Note: the PDK is modified. The flow below ran on ASAP7 with modified .lib files, in which the cells' delays, pin capacitances and power were randomly rescaled. The results are therefore not those of the original ASAP7. The other PDK files (.lef, .gds, wire RC) are unchanged.

[src/rtl/alu_pkg.sv]
// Shared encodings for the EX-stage ALU controller and MDU.
// ALU codes, alu_op classes, funct values and MDU state/op enums.
package alu_pkg;

  localparam logic [3:0] ALU_AND  = 4'b0000;
  localparam logic [3:0] ALU_OR   = 4'b0001;
  localparam logic [3:0] ALU_ADD  = 4'b0010;
  localparam logic [3:0] ALU_XOR  = 4'b0011;
  localparam logic [3:0] ALU_SUB  = 4'b0110;
  localparam logic [3:0] ALU_SLT  = 4'b0111;
  localparam logic [3:0] ALU_SLTU = 4'b1000;
  localparam logic [3:0] ALU_SLL  = 4'b1001;
  localparam logic [3:0] ALU_SRL  = 4'b1010;
  localparam logic [3:0] ALU_SRA  = 4'b1011;
  localparam logic [3:0] ALU_NOR  = 4'b1100;

  localparam logic [1:0] AOP_MEM   = 2'b00;
  localparam logic [1:0] AOP_BR    = 2'b01;
  localparam logic [1:0] AOP_RTYPE = 2'b10;

  localparam logic [5:0] F_ADD   = 6'b100000;
  localparam logic [5:0] F_ADDU  = 6'b100001;
  localparam logic [5:0] F_SUB   = 6'b100010;
  localparam logic [5:0] F_SUBU  = 6'b100011;
  localparam logic [5:0] F_AND   = 6'b100100;
  localparam logic [5:0] F_OR    = 6'b100101;
  localparam logic [5:0] F_XOR   = 6'b100110;
  localparam logic [5:0] F_NOR   = 6'b100111;
  localparam logic [5:0] F_SLT   = 6'b101010;
  localparam logic [5:0] F_SLTU  = 6'b101011;
  localparam logic [5:0] F_SLL   = 6'b000000;
  localparam logic [5:0] F_SRL   = 6'b000010;
  localparam logic [5:0] F_SRA   = 6'b000011;
  localparam logic [5:0] F_MULT  = 6'b011000;
  localparam logic [5:0] F_MULTU = 6'b011001;
  localparam logic [5:0] F_DIV   = 6'b011010;
  localparam logic [5:0] F_DIVU  = 6'b011011;
  localparam logic [5:0] F_MFHI  = 6'b010000;
  localparam logic [5:0] F_MTHI  = 6'b010001;
  localparam logic [5:0] F_MFLO  = 6'b010010;
  localparam logic [5:0] F_MTLO  = 6'b010011;

  typedef enum logic [1:0] {
    IDLE,
    RUN,
    FIX
  } mdu_state_t;

  typedef enum logic [1:0] {
    MDU_MULT,
    MDU_MULTU,
    MDU_DIV,
    MDU_DIVU
  } mdu_op_t;

endpackage

[src/rtl/mdu_core.sv]
// Iterative shift-add multiplier / restoring divider with HI/LO.
// Divider datapath present only when MDU_DIV_EN is defined.
module mdu_core
  import alu_pkg::*;
#(
  parameter int WIDTH = 32
) (
  input  logic             clk,
  input  logic             rst,
  input  logic             flush,
  input  logic             start,
  input  mdu_op_t          op,
  input  logic             wr_hi,
  input  logic             wr_lo,
  input  logic [WIDTH-1:0] a,
  input  logic [WIDTH-1:0] b,
  output logic [WIDTH-1:0] hi,
  output logic [WIDTH-1:0] lo,
  output logic             busy
);

  localparam int CW = $clog2(WIDTH);

  mdu_state_t       state;
  logic [CW-1:0]    cnt;
  logic [WIDTH-1:0] p_hi;
  logic [WIDTH-1:0] p_lo;
  logic [WIDTH-1:0] mcand;
  logic             neg_q;

  logic             sgn;
  logic             a_neg;
  logic             b_neg;
  logic [WIDTH-1:0] a_mag;
  logic [WIDTH-1:0] b_mag;
  logic [WIDTH:0]   mul_sum;
  logic [WIDTH-1:0] step_hi;
  logic [WIDTH-1:0] step_lo;
  logic [2*WIDTH-1:0] prod;
  logic [WIDTH-1:0] res_hi;
  logic [WIDTH-1:0] res_lo;

`ifdef MDU_DIV_EN
  logic             is_div;
  logic             neg_r;
  logic             div0;
  logic [WIDTH:0]   r_sh;
  logic [WIDTH:0]   r_sub;
  logic             ge;
  logic             op_div;
  assign op_div = (op == MDU_DIV) || (op == MDU_DIVU);
  assign sgn = (op == MDU_MULT) || (op == MDU_DIV);
`else
  assign sgn = (op == MDU_MULT);
`endif

  assign a_neg = sgn & a[WIDTH-1];
  assign b_neg = sgn & b[WIDTH-1];
  assign a_mag = a_neg ? -a : a;
  assign b_mag = b_neg ? -b : b;

  // One iteration step and the final sign correction.
  always_comb begin
    mul_sum = {1'b0, p_hi} + (p_lo[0] ? {1'b0, mcand} : '0);
    step_hi = mul_sum[WIDTH:1];
    step_lo = {mul_sum[0], p_lo[WIDTH-1:1]};
    prod    = {p_hi, p_lo};
    if (neg_q) prod = -prod;
    res_hi  = prod[2*WIDTH-1:WIDTH];
    res_lo  = prod[WIDTH-1:0];
`ifdef MDU_DIV_EN
    r_sh  = {p_hi, p_lo[WIDTH-1]};
    r_sub = r_sh - {1'b0, mcand};
    ge    = (r_sh >= {1'b0, mcand});
    if (is_div) begin
      step_hi = ge ? r_sub[WIDTH-1:0] : r_sh[WIDTH-1:0];
      step_lo = {p_lo[WIDTH-2:0], ge};
      res_hi  = neg_r ? -p_hi : p_hi;
      res_lo  = div0 ? '1 : (neg_q ? -p_lo : p_lo);
    end
`endif
  end

  // MDU sequencer: IDLE -> RUN (WIDTH steps) -> FIX -> IDLE.
  always_ff @(posedge clk or posedge rst) begin
    if (rst) begin
      state <= IDLE;
      cnt   <= '0;
      p_hi  <= '0;
      p_lo  <= '0;
      mcand <= '0;
      neg_q <= 1'b0;
      hi    <= '0;
      lo    <= '0;
      busy  <= 1'b0;
`ifdef MDU_DIV_EN
      is_div <= 1'b0;
      neg_r  <= 1'b0;
      div0   <= 1'b0;
`endif
    end else if (flush) begin
      state <= IDLE;
      cnt   <= '0;
      busy  <= 1'b0;
    end else begin
      unique case (state)
        IDLE: begin
          if (start) begin
            state <= RUN;
            busy  <= 1'b1;
            cnt   <= CW'(WIDTH - 1);
            p_hi  <= '0;
            neg_q <= a_neg ^ b_neg;
            p_lo  <= b_mag;
            mcand <= a_mag;
`ifdef MDU_DIV_EN
            is_div <= op_div;
            neg_r  <= a_neg;
            div0   <= (b == '0);
            if (op_div) begin
              p_lo  <= a_mag;
              mcand <= b_mag;
            end
`endif
          end else begin
            if (wr_hi) hi <= a;
            if (wr_lo) lo <= a;
          end
        end
        RUN: begin
          p_hi <= step_hi;
          p_lo <= step_lo;
          if (cnt == '0) state <= FIX;
          else cnt <= cnt - 1'b1;
        end
        FIX: begin
          hi    <= res_hi;
          lo    <= res_lo;
          state <= IDLE;
          busy  <= 1'b0;
        end
        default: begin
          state <= IDLE;
          busy  <= 1'b0;
        end
      endcase
    end
  end

endmodule

[src/rtl/alu_mdu_ctrl.sv]
// EX-stage ALU control decode, MDU stall and HI/LO read mux.
// Define MDU_DIV_EN to include div/divu support.
module alu_mdu_ctrl
  import alu_pkg::*;
#(
  parameter int WIDTH  = 32,
  parameter int CTRL_W = 4
) (
  input  logic              clk,
  input  logic              rst,
  input  logic              valid_in,
  input  logic              flush,
  input  logic [1:0]        alu_op,
  input  logic [5:0]        funct,
  input  logic [WIDTH-1:0]  rs_val,
  input  logic [WIDTH-1:0]  rt_val,
  output logic [CTRL_W-1:0] alu_ctrl,
  output logic              mdu_sel,
  output logic [WIDTH-1:0]  mdu_rdata,
  output logic              stall,
  output logic              mdu_busy,
  output logic              illegal
);

  logic       is_mdu;
  logic       is_start;
  logic       d_wr_hi;
  logic       d_wr_lo;
  logic       rd_hi;
  logic       rd_lo;
  mdu_op_t    mop;
  logic [3:0] code;
  logic [WIDTH-1:0] hi;
  logic [WIDTH-1:0] lo;
  logic       start;
  logic       wr_ok;

  // Decode alu_op/funct into ALU code and MDU request class.
  always_comb begin
    code     = ALU_AND;
    illegal  = 1'b0;
    is_mdu   = 1'b0;
    is_start = 1'b0;
    d_wr_hi  = 1'b0;
    d_wr_lo  = 1'b0;
    rd_hi    = 1'b0;
    rd_lo    = 1'b0;
    mop      = MDU_MULT;
    unique case (alu_op)
      AOP_MEM: code = ALU_ADD;
      AOP_BR:  code = ALU_SUB;
      AOP_RTYPE: begin
        unique case (funct)
          F_ADD, F_ADDU: code = ALU_ADD;
          F_SUB, F_SUBU: code = ALU_SUB;
          F_AND:  code = ALU_AND;
          F_OR:   code = ALU_OR;
          F_XOR:  code = ALU_XOR;
          F_NOR:  code = ALU_NOR;
          F_SLT:  code = ALU_SLT;
          F_SLTU: code = ALU_SLTU;
          F_SLL:  code = ALU_SLL;
          F_SRL:  code = ALU_SRL;
          F_SRA:  code = ALU_SRA;
          F_MULT: begin
            is_mdu   = 1'b1;
            is_start = 1'b1;
            mop      = MDU_MULT;
          end
          F_MULTU: begin
            is_mdu   = 1'b1;
            is_start = 1'b1;
            mop      = MDU_MULTU;
          end
`ifdef MDU_DIV_EN
          F_DIV: begin
            is_mdu   = 1'b1;
            is_start = 1'b1;
            mop      = MDU_DIV;
          end
          F_DIVU: begin
            is_mdu   = 1'b1;
            is_start = 1'b1;
            mop      = MDU_DIVU;
          end
`endif
          F_MFHI: begin
            is_mdu = 1'b1;
            rd_hi  = 1'b1;
          end
          F_MTHI: begin
            is_mdu  = 1'b1;
            d_wr_hi = 1'b1;
          end
          F_MFLO: begin
            is_mdu = 1'b1;
            rd_lo  = 1'b1;
          end
          F_MTLO: begin
            is_mdu  = 1'b1;
            d_wr_lo = 1'b1;
          end
          default: illegal = 1'b1;
        endcase
      end
      default: illegal = 1'b1;
    endcase
  end

  assign alu_ctrl  = CTRL_W'(code);
  assign mdu_sel   = rd_hi | rd_lo;
  assign mdu_rdata = rd_hi ? hi : (rd_lo ? lo : '0);
  assign stall     = valid_in & mdu_busy & is_mdu;
  assign wr_ok     = valid_in & ~mdu_busy & ~flush;
  assign start     = wr_ok & is_start;

  mdu_core #(
    .WIDTH (WIDTH)
  ) u_mdu (
    .clk   (clk),
    .rst   (rst),
    .flush (flush),
    .start (start),
    .op    (mop),
    .wr_hi (wr_ok & d_wr_hi),
    .wr_lo (wr_ok & d_wr_lo),
    .a     (rs_val),
    .b     (rt_val),
    .hi    (hi),
    .lo    (lo),
    .busy  (mdu_busy)
  );

endmodule
[config.mk]
export PLATFORM = asap7
export DESIGN_NAME = alu_mdu_ctrl
export DESIGN_NICKNAME = d
export VERILOG_FILES = /design/src/rtl/alu_pkg.sv /design/src/rtl/mdu_core.sv /design/src/rtl/alu_mdu_ctrl.sv
export SDC_FILE = /design/constraint.sdc
export NUM_CORES = 1
export LEC_CHECK = 0
export BUFFER_PORTS_ARGS = -buffer_cell BUFx4_ASAP7_75t_R
export CAP_MARGIN = 0
export CORE_MARGIN = 1.2
export CORE_UTILIZATION = 44
export CORNER = WC
export DETAILED_ROUTE_END_ITERATION = 8
export PLACE_DENSITY = 0.6
export SYNTH_ARGS = -nofsm -noshare
export SYNTH_HDL_FRONTEND = slang
export SYNTH_SLANG_ARGS = --single-unit
export WC_NLDM_LIB_FILES = /design/modified/asap7sc7p5t_AO_RVT_SS_nldm_211120.lib /design/modified/asap7sc7p5t_INVBUF_RVT_SS_nldm_220122.lib /design/modified/asap7sc7p5t_OA_RVT_SS_nldm_211120.lib /design/modified/asap7sc7p5t_SIMPLE_RVT_SS_nldm_211120.lib /design/modified/asap7sc7p5t_SEQ_RVT_SS_nldm_220123.lib
[constraint.sdc]
# times in ps, capacitances in fF
create_clock -name clk -period 6660 [get_ports clk]
set_clock_uncertainty 5 [all_clocks]
set_input_delay 1998 -clock clk [delete_from_list [all_inputs] [get_ports clk]]
set_output_delay 1998 -clock clk [all_outputs]
set_load 1 [all_outputs]
[asap7_excerpts/config.mk]
# From asap7/config.mk (excerpt)
# The design's config.mk overrides what is set with ?=.
export DONT_USE_CELLS          = *x1p*_ASAP7* *xp*_ASAP7*
export DONT_USE_CELLS          += SDF* ICG*
export MIN_ROUTING_LAYER       ?= M2
export MIN_CLK_ROUTING_LAYER   ?= M4
export MAX_ROUTING_LAYER       ?= M7
[asap7_excerpts/tech.lef]
# From asap7/lef/asap7_tech_1x_201209.lef (excerpt)
LAYER M1
  TYPE ROUTING ;
  DIRECTION VERTICAL ;
  PITCH 0.036 ;
  WIDTH 0.018 ;
END M1
LAYER M2
  TYPE ROUTING ;
  DIRECTION HORIZONTAL ;
  WIDTH 0.018 ;
  PITCH 0.045 0.036 ;
END M2
LAYER M3
  TYPE ROUTING ;
  DIRECTION VERTICAL ;
  PITCH 0.036 ;
  WIDTH 0.018 ;
END M3
LAYER M4
  TYPE ROUTING ;
  DIRECTION HORIZONTAL ;
  PITCH 0.048 ;
  WIDTH 0.024 ;
END M4
LAYER M5
  TYPE ROUTING ;
  DIRECTION VERTICAL ;
  PITCH 0.048 ;
  WIDTH 0.024 ;
END M5
LAYER M6
  TYPE ROUTING ;
  DIRECTION HORIZONTAL ;
  PITCH 0.064 ;
  WIDTH 0.032 ;
END M6
LAYER M7
  TYPE ROUTING ;
  DIRECTION VERTICAL ;
  PITCH 0.064 ;
  WIDTH 0.032 ;
  TYPE ROUTING ;
  DIRECTION VERTICAL ;
END M7
# From asap7/lef/asap7sc7p5t_28_R_1x_220121a.lef (excerpt)
SITE asap7sc7p5t
  CLASS CORE ;
  SIZE 0.054 BY 0.270 ;
END asap7sc7p5t
[asap7_excerpts/setRC.tcl]
# From asap7/setRC.tcl (excerpt)
# kohm/um and fF/um, for estimates until the routed wires are extracted.
set_layer_rc -layer M2 -resistance 4.62311E-02 -capacitance 1.84542E-01
set_layer_rc -layer M3 -resistance 3.63251E-02 -capacitance 1.53955E-01
set_layer_rc -layer M4 -resistance 2.03083E-02 -capacitance 1.89434E-01
set_layer_rc -layer M5 -resistance 1.93005E-02 -capacitance 1.71593E-01
set_layer_rc -layer M6 -resistance 1.18619E-02 -capacitance 1.76146E-01
set_layer_rc -layer M7 -resistance 1.25311E-02 -capacitance 1.47030E-01
set_wire_rc -signal -resistance 3.23151E-02 -capacitance 1.73323E-01
set_wire_rc -clock -resistance 5.13971E-02 -capacitance 1.44549E-01
[asap7_excerpts/modified/cells.lib]
/* modified .lib: these are not the original PDK's values */
/* Excerpt of the modified library that the flow read. It holds, for a selection of cell families,
   the type with the most total area after synthesis (run 1). Some cells of the worst setup path
   after synthesis (run 1) are included. Delay tables are given for some arcs of that path, cut to
   the rows and columns near its slews and loads. Where several tables fit an arc's edges, the
   slowest sets its delay; tables that set no delay on this path are left out. Further tables are
   examples, with their first few index points only. All files have the units and conditions of the
   first. Everything else is left out. */
/* /design/modified/asap7sc7p5t_AO_RVT_SS_nldm_211120.lib (modified) */
library (asap7sc7p5t_AO_RVT_SS_nldm_211120) {
  delay_model : table_lookup;
  capacitive_load_unit (1,ff);
  leakage_power_unit : "1pW";
  time_unit : "1ps";
  voltage_unit : "1V";
  nom_voltage : 0.63;
  lu_table_template (delay_template_7x7_x1) {
    variable_1 : input_net_transition;
    variable_2 : total_output_net_capacitance;
  }
  cell (AOI21x1_ASAP7_75t_R) {
    area : 0.11664;
    leakage_power () {
      value : 4648.54;
    }
    pin (Y) {
      direction : output;
      function : "(!A1 * !B) + (!A2 * !B)";
      timing () {
        related_pin : "A1";
        timing_sense : negative_unate;
        timing_type : combinational;
        cell_rise (delay_template_7x7_x1) {
          index_1 ("5, 10, 20");
          index_2 ("0.36, 0.72, 1.44");
          values ( \
            "15.6578, 18.8535, 25.0065", \
            "17.2034, 20.4224, 26.6644", \
            "20.1284, 23.5045, 29.7795" \
          );
        }
      }
    }
    pin (A1) {
      direction : input;
      capacitance : 1.15298;
    }
    pin (A2) {
      direction : input;
      capacitance : 0.991594;
    }
    pin (B) {
      direction : input;
      capacitance : 1.19431;
    }
  }
}
/* /design/modified/asap7sc7p5t_INVBUF_RVT_SS_nldm_220122.lib (modified) */
library (asap7sc7p5t_INVBUF_RVT_SS_nldm_211120) {
  lu_table_template (delay_template_7x7_x1) {
    variable_1 : input_net_transition;
    variable_2 : total_output_net_capacitance;
  }
  cell (BUFx2_ASAP7_75t_R) {
    area : 0.0729;
    leakage_power () {
      value : 4130.12;
    }
    pin (Y) {
      direction : output;
      function : "A";
      timing () {
        related_pin : "A";
        timing_sense : positive_unate;
        timing_type : combinational;
        cell_rise (delay_template_7x7_x1) {
          index_1 ("80, 160");
          index_2 ("2.88, 5.76");
          values ( \
            "58.0935, 68.9774", \
            "74.0445, 85.0112" \
          );
        }
      }
    }
    pin (A) {
      direction : input;
      capacitance : 0.73949;
    }
  }
  cell (INVx1_ASAP7_75t_R) {
    area : 0.04374;
    leakage_power () {
      value : 975.878;
    }
    pin (Y) {
      direction : output;
      function : "!A";
      timing () {
        related_pin : "A";
        timing_sense : negative_unate;
        timing_type : combinational;
        cell_rise (delay_template_7x7_x1) {
          index_1 ("5, 10");
          index_2 ("1.44, 2.88, 5.76");
          values ( \
            "20.3264, 33.1914, 58.817", \
            "22.8309, 35.7106, 61.2998" \
          );
        }
      }
    }
    pin (A) {
      direction : input;
      capacitance : 0.584554;
    }
  }
}
/* /design/modified/asap7sc7p5t_OA_RVT_SS_nldm_211120.lib (modified) */
library (asap7sc7p5t_OA_RVT_SS_nldm_211120) {
  lu_table_template (delay_template_7x7_x1) {
    variable_1 : input_net_transition;
    variable_2 : total_output_net_capacitance;
  }
  power_lut_template (power_template_7x7_x1) {
    variable_1 : input_transition_time;
    variable_2 : total_output_net_capacitance;
  }
  cell (OA211x2_ASAP7_75t_R) {
    area : 0.11664;
    leakage_power () {
      value : 4915.94;
    }
    pin (Y) {
      direction : output;
      function : "(A1 * B * C) + (A2 * B * C)";
      timing () {
        related_pin : "B";
        timing_sense : positive_unate;
        timing_type : combinational;
        when : "(A1 * !A2 * C)";
        cell_rise (delay_template_7x7_x1) {
          index_1 ("20, 40, 80");
          index_2 ("1.44, 2.88, 5.76");
          values ( \
            "44.6176, 51.394, 62.7606", \
            "50.0083, 56.7638, 68.1204", \
            "59.2166, 66.0638, 77.5305" \
          );
        }
      }
      internal_power () {
        related_pin : "C";
        when : "(!A1 * A2 * B)";
        rise_power (power_template_7x7_x1) {
          index_1 ("5, 10");
          index_2 ("1.44, 2.88, 5.76");
          values ( \
            "0.147088, 0.150943, 0.156423", \
            "0.146397, 0.150262, 0.155794" \
          );
        }
      }
    }
    pin (A1) {
      direction : input;
      capacitance : 0.610899;
    }
    pin (A2) {
      direction : input;
      capacitance : 0.649894;
    }
    pin (B) {
      direction : input;
      capacitance : 0.492672;
    }
    pin (C) {
      direction : input;
      capacitance : 0.506461;
    }
  }
}
/* /design/modified/asap7sc7p5t_SIMPLE_RVT_SS_nldm_211120.lib (modified) */
library (asap7sc7p5t_SIMPLE_RVT_SS_nldm_211120) {
  lu_table_template (delay_template_7x7_x1) {
    variable_1 : input_net_transition;
    variable_2 : total_output_net_capacitance;
  }
  power_lut_template (power_template_7x7_x1) {
    variable_1 : input_transition_time;
    variable_2 : total_output_net_capacitance;
  }
  cell (AND2x2_ASAP7_75t_R) {
    area : 0.08748;
    leakage_power () {
      value : 4652.43;
    }
    pin (Y) {
      direction : output;
      function : "(A * B)";
    }
    pin (A) {
      direction : input;
      capacitance : 0.510145;
    }
    pin (B) {
      direction : input;
      capacitance : 0.559042;
    }
  }
  cell (AND3x1_ASAP7_75t_R) {
    area : 0.08748;
    pin (Y) {
      direction : output;
      function : "(A * B * C)";
      timing () {
        related_pin : "A";
        timing_sense : positive_unate;
        timing_type : combinational;
        cell_rise (delay_template_7x7_x1) {
          index_1 ("80, 160");
          index_2 ("0.72, 1.44");
          values ( \
            "66.1178, 73.8725", \
            "82.8264, 90.7822" \
          );
        }
      }
    }
    pin (A) {
      direction : input;
      capacitance : 0.625482;
    }
    pin (B) {
      direction : input;
      capacitance : 0.582692;
    }
    pin (C) {
      direction : input;
      capacitance : 0.581791;
    }
  }
  cell (AND4x1_ASAP7_75t_R) {
    area : 0.10206;
    pin (Y) {
      direction : output;
      function : "(A * B * C * D)";
      timing () {
        related_pin : "D";
        timing_sense : positive_unate;
        timing_type : combinational;
        cell_rise (delay_template_7x7_x1) {
          index_1 ("20, 40");
          index_2 ("2.88, 5.76");
          values ( \
            "82.4703, 107.714", \
            "86.7213, 111.968" \
          );
        }
      }
    }
    pin (A) {
      direction : input;
      capacitance : 0.63049;
    }
    pin (B) {
      direction : input;
      capacitance : 0.582473;
    }
    pin (C) {
      direction : input;
      capacitance : 0.578332;
    }
    pin (D) {
      direction : input;
      capacitance : 0.600188;
    }
  }
  cell (MAJx2_ASAP7_75t_R) {
    area : 0.13122;
    leakage_power () {
      value : 4170.51;
    }
    pin (Y) {
      direction : output;
      function : "(A * B) + (A * C) + (B * C)";
      timing () {
        related_pin : "A";
        timing_sense : positive_unate;
        timing_type : combinational;
        cell_rise (delay_template_7x7_x1) {
          index_1 ("5, 10, 20");
          index_2 ("1.44, 2.88");
          values ( \
            "29.1732, 34.5915", \
            "30.5766, 35.9798", \
            "33.5179, 38.9093" \
          );
        }
      }
    }
    pin (A) {
      direction : input;
      capacitance : 0.639262;
    }
    pin (B) {
      direction : input;
      capacitance : 1.20316;
    }
    pin (C) {
      direction : input;
      capacitance : 1.01501;
    }
  }
  cell (NAND2x1_ASAP7_75t_R) {
    area : 0.08748;
    leakage_power () {
      value : 2335.57;
    }
    pin (Y) {
      direction : output;
      function : "(!A) + (!B)";
      timing () {
        related_pin : "A";
        timing_sense : negative_unate;
        timing_type : combinational;
        cell_rise (delay_template_7x7_x1) {
          index_1 ("5, 10");
          index_2 ("0.72, 1.44");
          values ( \
            "18.8702, 24.8537", \
            "20.943, 26.9779" \
          );
        }
      }
    }
    pin (A) {
      direction : input;
      capacitance : 1.10063;
    }
    pin (B) {
      direction : input;
      capacitance : 1.10009;
    }
  }
  cell (NOR2x1_ASAP7_75t_R) {
    area : 0.08748;
    leakage_power () {
      value : 2407.5;
    }
    pin (Y) {
      direction : output;
      function : "(!A * !B)";
      timing () {
        related_pin : "A";
        timing_sense : negative_unate;
        timing_type : combinational;
        cell_rise (delay_template_7x7_x1) {
          index_1 ("5, 10, 20");
          index_2 ("0.72, 1.44");
          values ( \
            "18.9648, 25.2889", \
            "21.1844, 27.5555", \
            "25.027, 31.4456" \
          );
        }
      }
    }
    pin (A) {
      direction : input;
      capacitance : 1.33509;
    }
    pin (B) {
      direction : input;
      capacitance : 1.35703;
    }
  }
  cell (OR3x1_ASAP7_75t_R) {
    area : 0.08748;
    leakage_power () {
      value : 3352.85;
    }
    pin (Y) {
      direction : output;
      function : "(A) + (B) + (C)";
      timing () {
        related_pin : "A";
        timing_sense : positive_unate;
        timing_type : combinational;
        cell_rise (delay_template_7x7_x1) {
          index_1 ("5, 10, 20");
          index_2 ("0.72, 1.44");
          values ( \
            "16.5557, 20.7498", \
            "18.0566, 22.2713", \
            "21.0497, 25.2421" \
          );
        }
      }
    }
    pin (A) {
      direction : input;
      capacitance : 0.669998;
    }
    pin (B) {
      direction : input;
      capacitance : 0.623302;
    }
    pin (C) {
      direction : input;
      capacitance : 0.623937;
    }
  }
  cell (TIEHIx1_ASAP7_75t_R) {
    area : 0.04374;
    leakage_power () {
      value : 3.27271;
    }
    pin (H) {
      direction : output;
      function : "1";
    }
  }
  cell (XNOR2x2_ASAP7_75t_R) {
    area : 0.16038;
    leakage_power () {
      value : 4854.34;
    }
    pin (Y) {
      direction : output;
      function : "(A * B) + (!A * !B)";
      timing () {
        related_pin : "A";
        timing_sense : positive_unate;
        timing_type : combinational;
        when : "B";
        cell_rise (delay_template_7x7_x1) {
          index_1 ("5, 10");
          index_2 ("1.44, 2.88, 5.76");
          values ( \
            "31.5814, 37.4097, 47.4801", \
            "32.892, 38.7224, 48.7938" \
          );
        }
      }
      internal_power () {
        related_pin : "B";
        when : "!A";
        rise_power (power_template_7x7_x1) {
          index_1 ("5, 10");
          index_2 ("1.44, 2.88");
          values ( \
            "0.394724, 0.400355", \
            "0.391112, 0.396625" \
          );
        }
      }
    }
    pin (A) {
      direction : input;
      capacitance : 0.920235;
    }
    pin (B) {
      direction : input;
      capacitance : 0.875967;
    }
  }
}
/* /design/modified/asap7sc7p5t_SEQ_RVT_SS_nldm_220123.lib (modified) */
library (asap7sc7p5t_SEQ_RVT_SS_nldm_220123) {
  lu_table_template (delay_template_7x7) {
    variable_1 : input_net_transition;
    variable_2 : total_output_net_capacitance;
  }
  power_lut_template (passive_power_template_7x1) {
    variable_1 : input_transition_time;
  }
  cell (DFFASRHQNx1_ASAP7_75t_R) {
    area : 0.37908;
    leakage_power () {
      value : 5846.41;
    }
    pin (QN) {
      direction : output;
      function : "IQN";
      timing () {
        related_pin : "CLK";
        timing_sense : non_unate;
        timing_type : rising_edge;
        cell_rise (delay_template_7x7) {
          index_1 ("5, 10, 20");
          index_2 ("0.72, 1.44, 2.88");
          values ( \
            "62.5912, 69.3398, 80.5303", \
            "64.1201, 70.8808, 82.0681", \
            "67.2063, 73.9735, 85.1621" \
          );
        }
      }
    }
    pin (CLK) {
      direction : input;
      capacitance : 0.629274;
      internal_power () {
        when : "(!D * !RESETN * !SETN * !QN)";
        rise_power (passive_power_template_7x1) {
          index_1 ("5, 10, 20");
          values ( \
            "0.235617, 0.233873, 0.231109" \
          );
        }
      }
    }
    pin (D) {
      direction : input;
      capacitance : 0.765326;
    }
    pin (RESETN) {
      direction : input;
      capacitance : 1.02084;
    }
    pin (SETN) {
      direction : input;
      capacitance : 1.48829;
    }
    ff (IQN,IQNN) {
      clear : "!SETN";
      clocked_on : "CLK";
      next_state : "!D";
      preset : "!RESETN";
    }
  }
}
# results with the modified .lib
# --- Yosys cells after proc, flatten, opt, wreduce, memory -nomap -nowiden ---
# Index checks and enable logic that the tools add are counted.
word_totals:
  inputBits: 76
  n_memories: 0
  romBits: 0
  ram_bits: 0
  latchBits: 0
  word_cells: 123
  reg_bits: 169
op_classes:
  n_addsub: 5
  div: 0
  mul: 0
  n_eq_ne: 30
  shifts: 0
  n_reduce_logical: 21
  bitwise_logic: 13
  muxes: 45
  n_lt_le_gt_ge: 0
ops:
  columns: ["operator", "n"]
  rows:
  - ["two-way mux 32 bit", 11]
  - ["case mux 32 bit (2 select lines)", 4]
  - ["two-way mux 64 bit", 1]
  - ["negator 32 bit", 2]
  - ["negator 64 bit", 1]
  - ["== test 6 bit (second input constant)", 10]
  - ["case mux 4 bit (10 select lines)", 1]
  - ["== test 6 x 5 -> 1 bit (second input constant)", 6]
  - ["adder 32 x 33 -> 33 bit", 1]
  - ["OR reduction 19 bit", 1]
  - ["two-way mux 1 bit", 17]
  - ["two-way mux 5 bit", 3]
  - ["== test 6 x 2 -> 1 bit (second input constant)", 2]
  - ["case mux 4 bit (3 select lines)", 1]
  - ["case mux 5 bit (2 select lines)", 1]
  - ["bitwise AND 1 bit", 9]
  - ["AND reduction 3 bit", 3]
  - ["AND reduction 4 bit", 2]
  - ["OR reduction 2 bit", 4]
  - ["zero test 2 bit", 3]
  - ["zero test 6 bit", 1]
  - ["two-way mux 2 bit", 3]
  - ["!= test 2 bit (second input constant)", 3]
  - ["!= test 3 bit (second input constant)", 2]
  - ["15 further kinds", 22]

# --- Longest topological paths before layout ---
# Gate-level depths: netlist (run 1).
logic_depth:
  word_depth: 8
  ltp_mapped: 16
  ltp_nobuf: 11

# --- Cells and area by module ---
# From an unflattened synthesis (run 1), not the netlist that was laid out.
hier_totals:
  hier_cells: 1717
  hier_area_um2: 224.226
by_module_without_submodules:
  columns: ["mod", "area_per_inst_um2", "n_inst", "seq_area_each_um2", "cells_per_inst"]
  rows:
  - ["mdu_core", 209.733, 1, 64.065, 1563]
  - ["alu_mdu_ctrl", 14.493, 1, 0.000, 154]

# --- Worst setup path after synthesis (run 1) ---
# Ideal clock, no wire load.
synth_timing:
  path_kind: "input to output"
  startpoint: "input port funct[5]"
  endpoint: "output port mdu_rdata[22]"
  stages: 5
  setup_slack_ps: 2338.3
  t_arrival_ps: 2318.7
  cell_sequence: "INVx1 -> AND3x1 -> AND4x1 -> BUFx2 -> OA211x2"
synth_between:
  elab_chain_cells: 5
  word_cells_on_any_way: 8
  cone_classes: "2 x eq/ne; 6 x mux"
synth_lines:
  columns: ["item", "line", "source"]
  rows:
  - ["from (decl)", "alu_mdu_ctrl.sv:14", "input logic [5:0] funct,"]
  - ["== test 6 x 5 -> 1 bit", "alu_mdu_ctrl.sv:53", "unique case (funct)"]
  - ["two-way mux 1 bit", "alu_mdu_ctrl.sv:53", null]
  - ["two-way mux 1 bit", "alu_mdu_ctrl.sv:49", "unique case (alu_op)"]
  - ["two-way mux 32 bit", "alu_mdu_ctrl.sv:112", "assign mdu_rdata = rd_hi ? hi : (rd_lo ? lo : '0);"]
  - ["two-way mux 32 bit *", "alu_mdu_ctrl.sv:112", null]
  - ["to (decl)", "alu_mdu_ctrl.sv:19", "output logic [WIDTH-1:0] mdu_rdata,"]
# Mark *: on every way between the ends. The rest lies on a longest branch, timed or not.

# --- Worst setup path after layout (run 1) ---
layout_timing:
  startpoint: "input port funct[1]"
  endpoint: "output port mdu_rdata[9]"
# Same word-level chain as after synthesis.

# --- Cells and area after synthesis (run 1), for the excerpt's cell types ---
synth_cells_by_type:
  columns: ["cell_type", "n", "total_area_um2"]
  rows:
  - ["DFFASRHQNx1", 169, 64.065]
  - ["XNOR2x2", 119, 19.085]
  - ["OA211x2", 134, 15.630]
  - ["NAND2x1", 140, 12.247]
  - ["AOI21x1", 96, 11.197]
  - ["OR3x1", 95, 8.311]
  - ["BUFx2", 97, 7.071]
  - ["AND2x2", 73, 6.386]
  - ["AND3x1", 48, 4.199]
  - ["AND4x1", 41, 4.184]
  - ["INVx1", 89, 3.893]
  - ["NOR2x1", 44, 3.849]
  - ["MAJx2", 10, 1.312]
  - ["TIEHIx1", 1, 0.044]
  - ["types not in the excerpt (36)", 526, 63.175]
  - ["total", 1682, 224.649]

# --- Worst setup path after synthesis (run 1), arc by arc ---
# Ideal clock, no wire load.
synth_path_start:
  path_kind: "input to output"
  input_arrival_ps: 1998.0
synth_arcs:
  columns: ["cell_type", "arc", "edges", "in_slew_ps", "load_fF", "arc_delay_ps", "out_arrival_ps"]
  rows:
  - ["INVx1", "A->Y", "fall->rise", 0.0, 3.81, 39.0, 2037.0]
  - ["AND3x1", "A->Y", "rise->rise", 80.1, 1.09, 70.1, 2107.1]
  - ["AND4x1", "D->Y", "rise->rise", 34.9, 3.70, 92.8, 2199.9]
  - ["BUFx2", "A->Y", "rise->rise", 83.4, 5.43, 68.4, 2268.3]
  - ["OA211x2", "B->Y", "rise->rise", 50.5, 1.00, 50.4, 2318.7]
synth_path_end:
  t_arrival_ps: 2318.7
  t_required_ps: 4657.0
  setup_slack_ps: 2338.3

# results with the modified .lib
==> results of run 1 <==
[power groups by stage]
stage / logic (mW) / registers [mW] / clock network, mW
floorplan: 0.0806 / 0.0359 / 0
global placement: 0.0832 / 0.0416 / 0
detailed placement: 0.0836 / 0.0417 / 0
CTS: 0.0838 / 0.0411 / 0.0320
global route: 0.0874 / 0.0417 / 0.0329
finish: 0.0844 / 0.0412 / 0.0317
[flip-flops by register name, indices dropped and copies added, names as in the netlist]
| signal | flops |
|---|---|
| u_mdu.cnt | 5 |
| u_mdu.p_lo | 32 |
| u_mdu.mcand | 32 |
| u_mdu.hi | 32 |
| u_mdu.neg_q | 1 |
| u_mdu.lo | 32 |
| u_mdu.busy | 1 |
| u_mdu.p_hi | 32 |
| u_mdu.state | 2 |
[Yosys cell counts (5+ instances only)]
master,instances,share of area [%]
OR2x2,40,1.6
OR3x1,95,3.7
OR5x1,9,0.47
XNOR2x1,5,0.39
OR4x1,16,0.73
AO21x1,109,4.2
AO221x1,10,0.65
AOI21x1,96,5.0
BUFx3,15,0.58
BUFx12f,5,0.58
DFFASRHQNx1,169,29
MAJx2,10,0.58
BUFx2,97,3.1
NAND3x1,8,0.57
AND4x1,41,1.9
OAI22x1,18,1.2
AO32x1,32,1.7
AOI211x1,15,1.2
AND2x2,73,2.8
AND3x1,48,1.9
NOR2x1,44,1.7
AO31x2,6,0.62
AND5x1,18,0.93
OA211x2,134,7.0
NAND2x1,140,5.5
INVx1,89,1.7
XOR2x2,41,2.9
OAI21x1,35,1.8
OA21x2,92,4.2
XNOR2x2,119,8.5
AND5x2,5,0.65
[path summary, 6_finish.rpt]
check	end	cells after the start	slack (ps)	startpoint
max	mdu_rdata[9]	6	2137	funct[1]
min	u_mdu.lo[30]	1	75	u_mdu.lo[30]
max reg2reg	u_mdu.lo[14]	8	5641	u_mdu.state[0]
min reg2reg	u_mdu.lo[30]	1	75	u_mdu.lo[30]
max in group asynchronous	u_mdu.lo[5]	3	4515	rst
min in group asynchronous	u_mdu.p_hi[31]	2	1888	rst
[cells by family (layout without fill, tap and decap cells)]
group | Yosys count | after routing
fa+ha+maj | 11 | 11
compound gates | 565 | 565
buf+inv | 218 | 262
other cells | 1 | 169
xor+xnor | 165 | 165
flops | 169 | 169
simple gates | 553 | 553
[metrics by stage]
stage | cells | instance area (um^2) | util (%)
finish | 2060 | 249 | 49.3
global route | 2060 | 249 | 49.3
CTS | 2060 | 249 | 49.3
detailed placement | 2029 | 240 | 47.6
global placement | 2029 | 240 | 47.6
floorplan | 1850 | 232 | -
[area by class of cell]
class                   count  share of cell area, %
flip-flops and latches    169                   25.7
clock buffers              20                   2.45
repair buffers            138                   5.57
well taps                 166                   1.94
clock inverters            11                   1.13
multi-input cells        1294                   58.5
inverters                  93                   1.70
tie cells                 169                   2.97
[per-layer routing]
layer,global-route usage (%),wire [um],vias up
M1,-,-,6281
M2,26.6,2240,9964
M3,23.8,3000,1038
M4,3.21,561,85
M5,2.56,126,0
M6,0,0,0
M7,0,0,-
==> run_results.csv, run 1 <==
group,metric,value,unit
outcome,status,"finished with violations",
outcome,violations,"max-slew violations",
final_layout,most-common-layout-cells,"DFFASRHQNx1 (169), TIEHIx1 (169), NAND2x1 (140)",
yosys,netlist_instances,1682,
final_layout,areaGrowthSynthToFinish,10.8,%
setup_path,critPathMaxStageDelay,175,ps
yosys,ys_async_sr_fraction,100,%
setup_path,cp_max_fo,34,
grt,grtUsageTotal,11.5,%
setup_path,path_class,"primary input to primary output",
timing,worst_pin_slew,415,ps
min_path,hold_path.class,"flop to flop",
routing,via_per_inst,8.43,
placement,pre_cts_slack,2144,ps
timing,min_period,4523,ps
timing,fin_tns_setup,0,ps
clocking,numCtsBuffers,17,
power,power_switching,0.0668,mW
setup_path,cp.required,4657,ps
setup_path,arrival,2520,ps
clocking,cts_root_buf,"BUFx8",
setup_path,crit_family,"buffers and inverters",
die,die_y,25.0,um
final_layout,drive_above_1_share,38.2,%
grt,grt_pass1_wl,8860,um
die,rows,83,
timing,setup_violations,0,
setup_path,path_buf_inv,4,
timing,max_slew_margin,-29.7,%
yosys,syn_area,225,um^2
setup_path,crit_path_end_kind,"primary output",
clocking,clock_path_buffers,2,
clocking,cts_tree,"built",
clocking,cts.sink_count,169,
timing,fmax,221,MHz
power,ir_drop,0.339,mV
timing,period_share,67.9,%
power,p_leak,5820,nW
power,pwr-share-comb,53.7,%
setup_path,slowest_stage,"BUFx2",
placement,dp_hpwl,4530,um
clocking,clk-insertion-delay-late,164,ps
run,maxCapViolCount,0,
timing,rsz0062_at_grt,"no",
grt,grt_pass1_vias,15100,
grt,gr-total-overflow,0,
grt,grt_max_degree,89,
power,internal-power,0.0847,mW
timing,slew_viol_final,55,
yosys,synth_simple_gate_area_share,23.4,%
clocking,cts_resized,0,
final_layout,seqCellArea,64.1,um^2
placement,numPortBuffers,115,
final_layout,fillCellCount,2715,
yosys,synthDistinctLibCells,50,
routing,drc,0,
setup_path,cp-start-kind,"primary input",
yosys,syn_avg_cell_area,0.134,um^2
yosys,ys.flop_type,"DFFASRHQNx1",
power,p_sw_share,42.4,%
clocking,postCtsHoldBufs,0,
routing,vias,17400,
routing,first_iter_violations,419,
routing,drt.antenna.violating_nets,0,
timing,hold_ws,75.4,ps
power,p_per_area,632,mW/mm^2
clocking,h-tree-depth,4,
yosys,ys_seq_area_share,28.5,%
timing,final-hold-violation-count,0,
die,dieWidth,25.0,um
yosys,yosys_warnings,1,
power,power.total,0.157,mW
clocking,clk_pin_slew_worst_paths,28,ps
final_layout,nNetsFinal,1959,
placement,place_congestion,0.589,
yosys,synth_compound_area_share,28.9,%
setup_path,crit_chain,"BUFx4 > INVx4 > BUFx2 > NAND2x1 > OA211x2 > BUFx4",
power,p_clk_share,20.2,%
clocking,postCtsSetupBuffers,0,
die,die_area,625,um^2
power,seqPwrFrac,26.2,%
die,core_area,505,um^2
die,start_util,44.5,%
die,io_pins,116,
routing,wl,5920,um
final_layout,multi_input_area,146,um^2
yosys,synth_xor_area_share,11.8,%
routing,post_drt_wl_per_cell,2.87,um
yosys,synth_comb_area_leader,"compound AO/OA/AOI/OAI gates",
final_layout,diodes,0,
setup_path,crit_top_cell,"BUFx4",
routing,drt_first_pass_iters,4,
timing,setup_ws,2137,ps
yosys,synth_fa_ha_area_share,0.675,%
yosys,ys_seq_elements,169,
(Power assumes the default switching activity.)
==> run 2: changes to the inputs <==
--- a/config.mk
+++ b/config.mk
@@ -5,6 +5,7 @@
 export SDC_FILE = /design/constraint.sdc
 export NUM_CORES = 1
 export LEC_CHECK = 0
+export ABC_AREA = 1
 export BUFFER_PORTS_ARGS = -buffer_cell BUFx4_ASAP7_75t_R
 export CAP_MARGIN = 0
 export CORE_MARGIN = 1.2
==> constraint.sdc (replaced) <==
# times in ps, capacitances in fF
create_clock -name clk -period 4680 [get_ports clk]
set_clock_uncertainty 5 [all_clocks]
set_input_delay 1404 -clock clk [delete_from_list [all_inputs] [get_ports clk]]
set_output_delay 1404 -clock clk [all_outputs]
set_load 1 [all_outputs]
# results with the modified .lib
==> run_results.csv, run 2 <==
group,metric,value,unit
yosys,ys_async_sr_fraction,100,%
clocking,clock_path_buffers,2,
setup_path,path_class,"primary input to primary output",
yosys,syn_area,228,um^2
setup_path,crit_cells,8,
placement,place_congestion,0.592,
die,core_area,508,um^2
yosys,ys_seq_area_share,28.1,%
routing,drt_first_pass_iters,4,
final_layout,final_cells,2315,
setup_path,rr_endpoint,"u_mdu.hi[27]",
final_layout,final_common_cell,"NAND2x1",
yosys,synth_xor_area_share,8.30,%
power,p_per_area,522,mW/mm^2
routing,vias,18400,
setup_path,path_buf_inv,5,
power,power_switching,0.0534,mW
clocking,postCtsSetupBuffers,0,
yosys,synth_simple_gate_area_share,27.0,%
timing,setup_violations,0,
setup_path,crit_chain,"BUFx4 > INVx1 > NOR2x1 > INVx1 > OR3x1 > BUFx2 > OAI22x1 > BUFx4",
yosys,synth_comb_area_leader,"compound AO/OA/AOI/OAI gates",
yosys,synth_common_cells,"NAND2x1 (212), INVx1 (209), OR3x1 (200)",
power,pwr-share-comb,36.0,%
final_layout,fin_util,50.5,%
setup_path,r2r_slack,3688,ps
power,p_clk_share,32.7,%
timing,min_period,3408,ps
power,seqPwrFrac,31.3,%
grt,gr-total-overflow,0,
die,io_pins,116,
timing,final-hold-violation-count,0,
final_layout,areaGrowthSynthToFinish,12.6,%
yosys,yosys_warnings,1,
die,start_util,44.8,%
placement,numPortBuffers,115,
setup_path,endpoint,"mdu_rdata[21]",
die,die_area,633,um^2
yosys,syn_avg_cell_area,0.121,um^2
timing,worst_pin_slew,279,ps
timing,max_slew_margin,12.8,%
setup_path,reg2reg_from,"u_mdu.state[0]",
setup_path,cp-start-kind,"primary input",
placement,place_inst,2283,
setup_path,reg2reg_depth,9,
timing,fmax,293,MHz
yosys,synth_fa_ha_area_share,1.59,%
clocking,clk-insertion-delay-late,167,ps
power,p_sw_share,39.9,%
setup_path,cp.required,3271,ps
die,die_y,25.2,um
routing,drt.antenna.violating_nets,0,
setup_path,crit_start,"funct[1]",
final_layout,nNetsFinal,2213,
min_path,hold_path.class,"flop to flop",
final_layout,drive_above_1_share,26.9,%
grt,grt_max_degree,50,
yosys,yosysTopAreaCell,"DFFASRHQNx1",
yosys,ys_seq_elements,169,
placement,dp_hpwl,5180,um
yosys,synth_top_area_share,28.1,%
routing,wl,6470,um
setup_path,slowest_stage,"BUFx2",
yosys,yosysMostFrequentCell,"NAND2x1",
clocking,cts_root_buf,"BUFx8",
power,p_leak,6020,nW
yosys,ys.flop_type,"DFFASRHQNx1",
setup_path,crit_family,"buffers and inverters",
die,rows,83,
clocking,numCtsBuffers,17,
timing,hold_ws,69.3,ps
yosys,synthDistinctLibCells,39,
routing,via_per_inst,7.93,
setup_path,critPathMaxStageDelay,165,ps
yosys,netlist_top_cells_area,"DFFASRHQNx1 (28%), NAND2x1 (8.1%), OAI21x1 (7.9%)",
outcome,status,"finished, final reports clean",
grt,grt_pass1_wl,9540,um
setup_path,cp_max_fo,22,
grt,grt_pass1_vias,16000,
clocking,cts_resized,0,
clocking,cts_tree,"built",
routing,post_drt_wl_per_cell,2.79,um
clocking,clk_pin_slew_worst_paths,29,ps
final_layout,most-common-layout-cells,"NAND2x1 (212), INVx1 (206), OR3x1 (200)",
power,ir_drop,0.372,mV
grt,grtUsageTotal,12.2,%
yosys,synth_compound_area_share,27.9,%
clocking,cts.sink_count,169,
setup_path,crit_path_end_kind,"primary output",
power,internal-power,0.0745,mW
run,maxCapViolCount,0,
routing,drc,0,
setup_path,arrival,1999,ps
timing,fin_tns_setup,0,ps
timing,rsz0062_at_grt,"no",
timing,period_share,72.8,%
routing,first_iter_violations,384,
yosys,netlist_instances,1889,
clocking,h-tree-depth,4,
power,power.total,0.134,mW
die,dieWidth,25.2,um
timing,slew_viol_final,0,
clocking,postCtsHoldBufs,0,
final_layout,diodes,0,
==> run 2: cell types whose count changed in the layout (fill, tap and decap cells not counted), moves of 30 or more <==
cell and delta:
AND4x1 -38, AO21x1 +41, INVx1 +120, NAND2x1 +72, OA211x2 -131, OAI21x1 +120, OAI22x1 +30, OR3x1 +105
XNOR2x2 -95, XOR2x2 +53
==> run 2: kinds of logic (layout without fill, tap and decap cells) <==
kind of cell    Yosys count  in the layout
compound gates          578            578
xor+xnor                118            118
fa+ha+maj                27             27
buf+inv                 301            393
flops                   169            169
other cells               1            169
simple gates            695            695
==> run 2: worst min path at each step <==
stage | from | endpoint | slack (ps) | cells after the start
after floorplan | u_mdu.mcand[1] | u_mdu.mcand[1] | 67 | 1
after global placement | u_mdu.mcand[1] | u_mdu.mcand[1] | 70 | 1
after detailed placement | u_mdu.mcand[1] | u_mdu.mcand[1] | 70 | 1
after CTS | u_mdu.mcand[1] | u_mdu.mcand[1] | 70 | 1
after global routing | u_mdu.mcand[1] | u_mdu.mcand[1] | 74 | 1
final | u_mdu.mcand[1] | u_mdu.mcand[1] | 69 | 1
==> run 2: cell type report <==
class / count / area (um^2)
inverter: 220 / 10.0
sequential: 169 / 64.1
tie: 169 / 7.39
clock inverter: 12 / 2.73
timing repair buffer: 141 / 13.9
multi-input combinational: 1418 / 148
tap: 166 / 4.84
clock buffer: 20 / 6.01
fill: 2847 / 252
==> run 2: power groups by stage <==
stage	combinational, mW	clock (mW)	sequential (mW)
5_1_grt	0.0500	0.0455	0.0422
4_1_cts	0.0480	0.0440	0.0419
2_1_floorplan	0.0418	0	0.0415
3_3_place_gp	0.0477	0	0.0426
3_5_place_dp	0.0479	0	0.0426
6_report	0.0482	0.0437	0.0419
==> run 2: metal layers <==
layer / vias to the layer above / routed length, um / global-route usage (%) / share of wire, %
M5: 0 / 135 / 2.31 / 2.1
M3: 1130 / 3270 / 25.2 / 51
M6: 0 / 0 / 0 / 0
M7: - / 0 / 0 / 0
M2: 10400 / 2460 / 28.3 / 38
M1: 6718 / - / - / -
M4: 86 / 595 / 3.09 / 9.2
==> run 2: through the flow <==
step           cell area, um^2  setup slack (ps)
6_report                   257              1272
3_5_place_dp               248              1285
3_3_place_gp               248              1310
2_1_floorplan              235              1551
5_1_grt                    257              1256
4_1_cts                    257              1283
==> run 3: changes to the inputs <==
==> constraint.sdc (replaced) <==
# times in ps, capacitances in fF
create_clock -name clk -period 3310 [get_ports clk]
set_clock_uncertainty 5 [all_clocks]
set_input_delay 993 -clock clk [delete_from_list [all_inputs] [get_ports clk]]
set_output_delay 993 -clock clk [all_outputs]
set_load 1 [all_outputs]
# results with the modified .lib
==> run_results.csv, run 3 (synthesis gave the netlist of run 2 again) <==
group,metric,value,unit
placement,place_inst,2283,
grt,grt_pass1_wl,9520,um
clocking,cts_tree,"built",
setup_path,reg2reg_from,"u_mdu.state[0]",
timing,fin_tns_setup,0,ps
power,p_clk_share,33.0,%
timing,min_period,2585,ps
outcome,status,"finished, final reports clean",
grt,gr-total-overflow,0,
final_layout,diodes,0,
run,maxCapViolCount,0,
clocking,postCtsSetupBuffers,0,
min_path,hold_path.class,"flop to flop",
power,power_switching,0.0742,mW
die,die_area,633,um^2
final_layout,fillCellCount,2784,
setup_path,reg2reg_depth,7,
clocking,h-tree-depth,4,
setup_path,cp.required,2312,ps
setup_path,cp_max_fo,22,
final_layout,final_common_cell,"NAND2x1",
setup_path,rr_endpoint,"u_mdu.p_lo[0]",
final_layout,final_cells,2315,
die,die_y,25.2,um
final_layout,areaGrowthSynthToFinish,12.3,%
die,core_area,508,um^2
final_layout,most-common-layout-cells,"NAND2x1 (212), INVx1 (206), OR3x1 (200)",
setup_path,crit_path_end_kind,"primary output",
timing,slew_viol_final,0,
placement,dp_hpwl,5170,um
power,p_per_area,730,mW/mm^2
clocking,postCtsHoldBufs,0,
routing,via_per_inst,7.96,
clocking,cts_resized,0,
routing,first_iter_violations,439,
power,pwr-share-comb,35.4,%
grt,grt_max_degree,51,
power,p_sw_share,39.8,%
final_layout,nNetsFinal,2213,
final_layout,drive_above_1_share,26.9,%
power,power.total,0.187,mW
clocking,cts.sink_count,169,
setup_path,r2r_slack,2422,ps
clocking,numCtsBuffers,17,
power,internal-power,0.106,mW
final_layout,final_cell_area,256,um^2
min_path,holdPathEnd,"u_mdu.mcand[1]",
power,seqPwrFrac,31.6,%
routing,wl,6440,um
timing,max_slew_margin,14.8,%
min_path,hold_start,"u_mdu.mcand[1]",
power,ir_drop,0.431,mV
clocking,clk-insertion-delay-late,161,ps
clocking,clk_pin_slew_worst_paths,29,ps
setup_path,arrival,1587,ps
routing,vias,18400,
placement,numPortBuffers,115,
timing,setup_violations,0,
die,rows,83,
timing,rsz0062_at_grt,"no",
routing,drc,0,
die,io_pins,116,
timing,worst_pin_slew,273,ps
routing,drt.antenna.violating_nets,0,
timing,hold_ws,69.8,ps
grt,grt_pass1_vias,16000,
routing,drt_first_pass_iters,4,
power,p_leak,6030,nW
setup_path,path_class,"primary input to primary output",
placement,place_congestion,0.598,
min_path,whs_path_depth,1,
clocking,cts_root_buf,"BUFx8",
timing,fmax,387,MHz
routing,post_drt_wl_per_cell,2.78,um
die,start_util,44.8,%
grt,grtUsageTotal,12.1,%
timing,period_share,78.1,%
clocking,clock_path_buffers,2,
placement,dpl_cell_area,248,um^2
setup_path,cp-start-kind,"primary input",
timing,final-hold-violation-count,0,
die,dieWidth,25.2,um
run 3: changes by cell type in the layout (fill, tap and decap cells not counted), sizes merged:
cell	change
BUF	+2
CKINVDC	-4
INV	+2
run 3: power groups by stage:
stage          clock (mW)  combinational, mW  sequential (mW)
2_1_floorplan           0             0.0571           0.0585
3_3_place_gp            0             0.0654           0.0600
3_5_place_dp            0             0.0657           0.0600
4_1_cts            0.0620             0.0658           0.0590
5_1_grt            0.0637             0.0686           0.0595
6_report           0.0615             0.0661           0.0590
run 3: final cells by class:
| cell class | instances | area, um^2 | share of cell area (%) |
|---|---|---|---|
| Multi-Input combinational cell | 1418 | 148 | 57.7 |
| Sequential cell | 169 | 64.1 | 25.0 |
| Timing Repair Buffer | 141 | 13.9 | 5.42 |
| Inverter | 220 | 10.0 | 3.91 |
| Tie cell | 169 | 7.39 | 2.89 |
| Clock buffer | 22 | 6.53 | 2.55 |
| Tap cell | 166 | 4.84 | 1.89 |
| Clock inverter | 10 | 1.46 | 0.570 |
run 3: how the worst max path moves through the flow:
| stage | startpoint | to | slack, ps | depth (start not counted) |
|---|---|---|---|---|
| after floorplan | rst | u_mdu.busy | 668 | 1 |
| after global placement | funct[1] | mdu_rdata[31] | 761 | 8 |
| after detailed placement | funct[1] | mdu_rdata[31] | 739 | 8 |
| after CTS | funct[1] | mdu_rdata[31] | 738 | 8 |
| after global routing | funct[1] | mdu_rdata[31] | 712 | 8 |
| final | funct[1] | mdu_rdata[31] | 725 | 8 |
run 3: per-layer routing:
metal | vias up | routed length, um | track usage, %
M1 | 6718 | - | -
M2 | 10500 | 2420 | 27.6
M3 | 1137 | 3280 | 25.4
M4 | 117 | 604 | 3.45
M5 | 2 | 133 | 2.38
M6 | 0 | 2 | 0
M7 | - | 0 | 0
run 3: critical path, stage by stage:
cell and delay, ps:
BUFx4 49, INVx1 45, NOR2x1 48, INVx1 51, OR3x1 97, BUFx2 167
OAI22x1 51, BUFx4 64
run 3: through the flow:
step / utilization (%) / setup slack, ps
2_1_floorplan: - / 668
3_3_place_gp: 48.8 / 761
3_5_place_dp: 48.8 / 739
4_1_cts: 50.3 / 738
5_1_grt: 50.3 / 712
6_report: 50.3 / 725
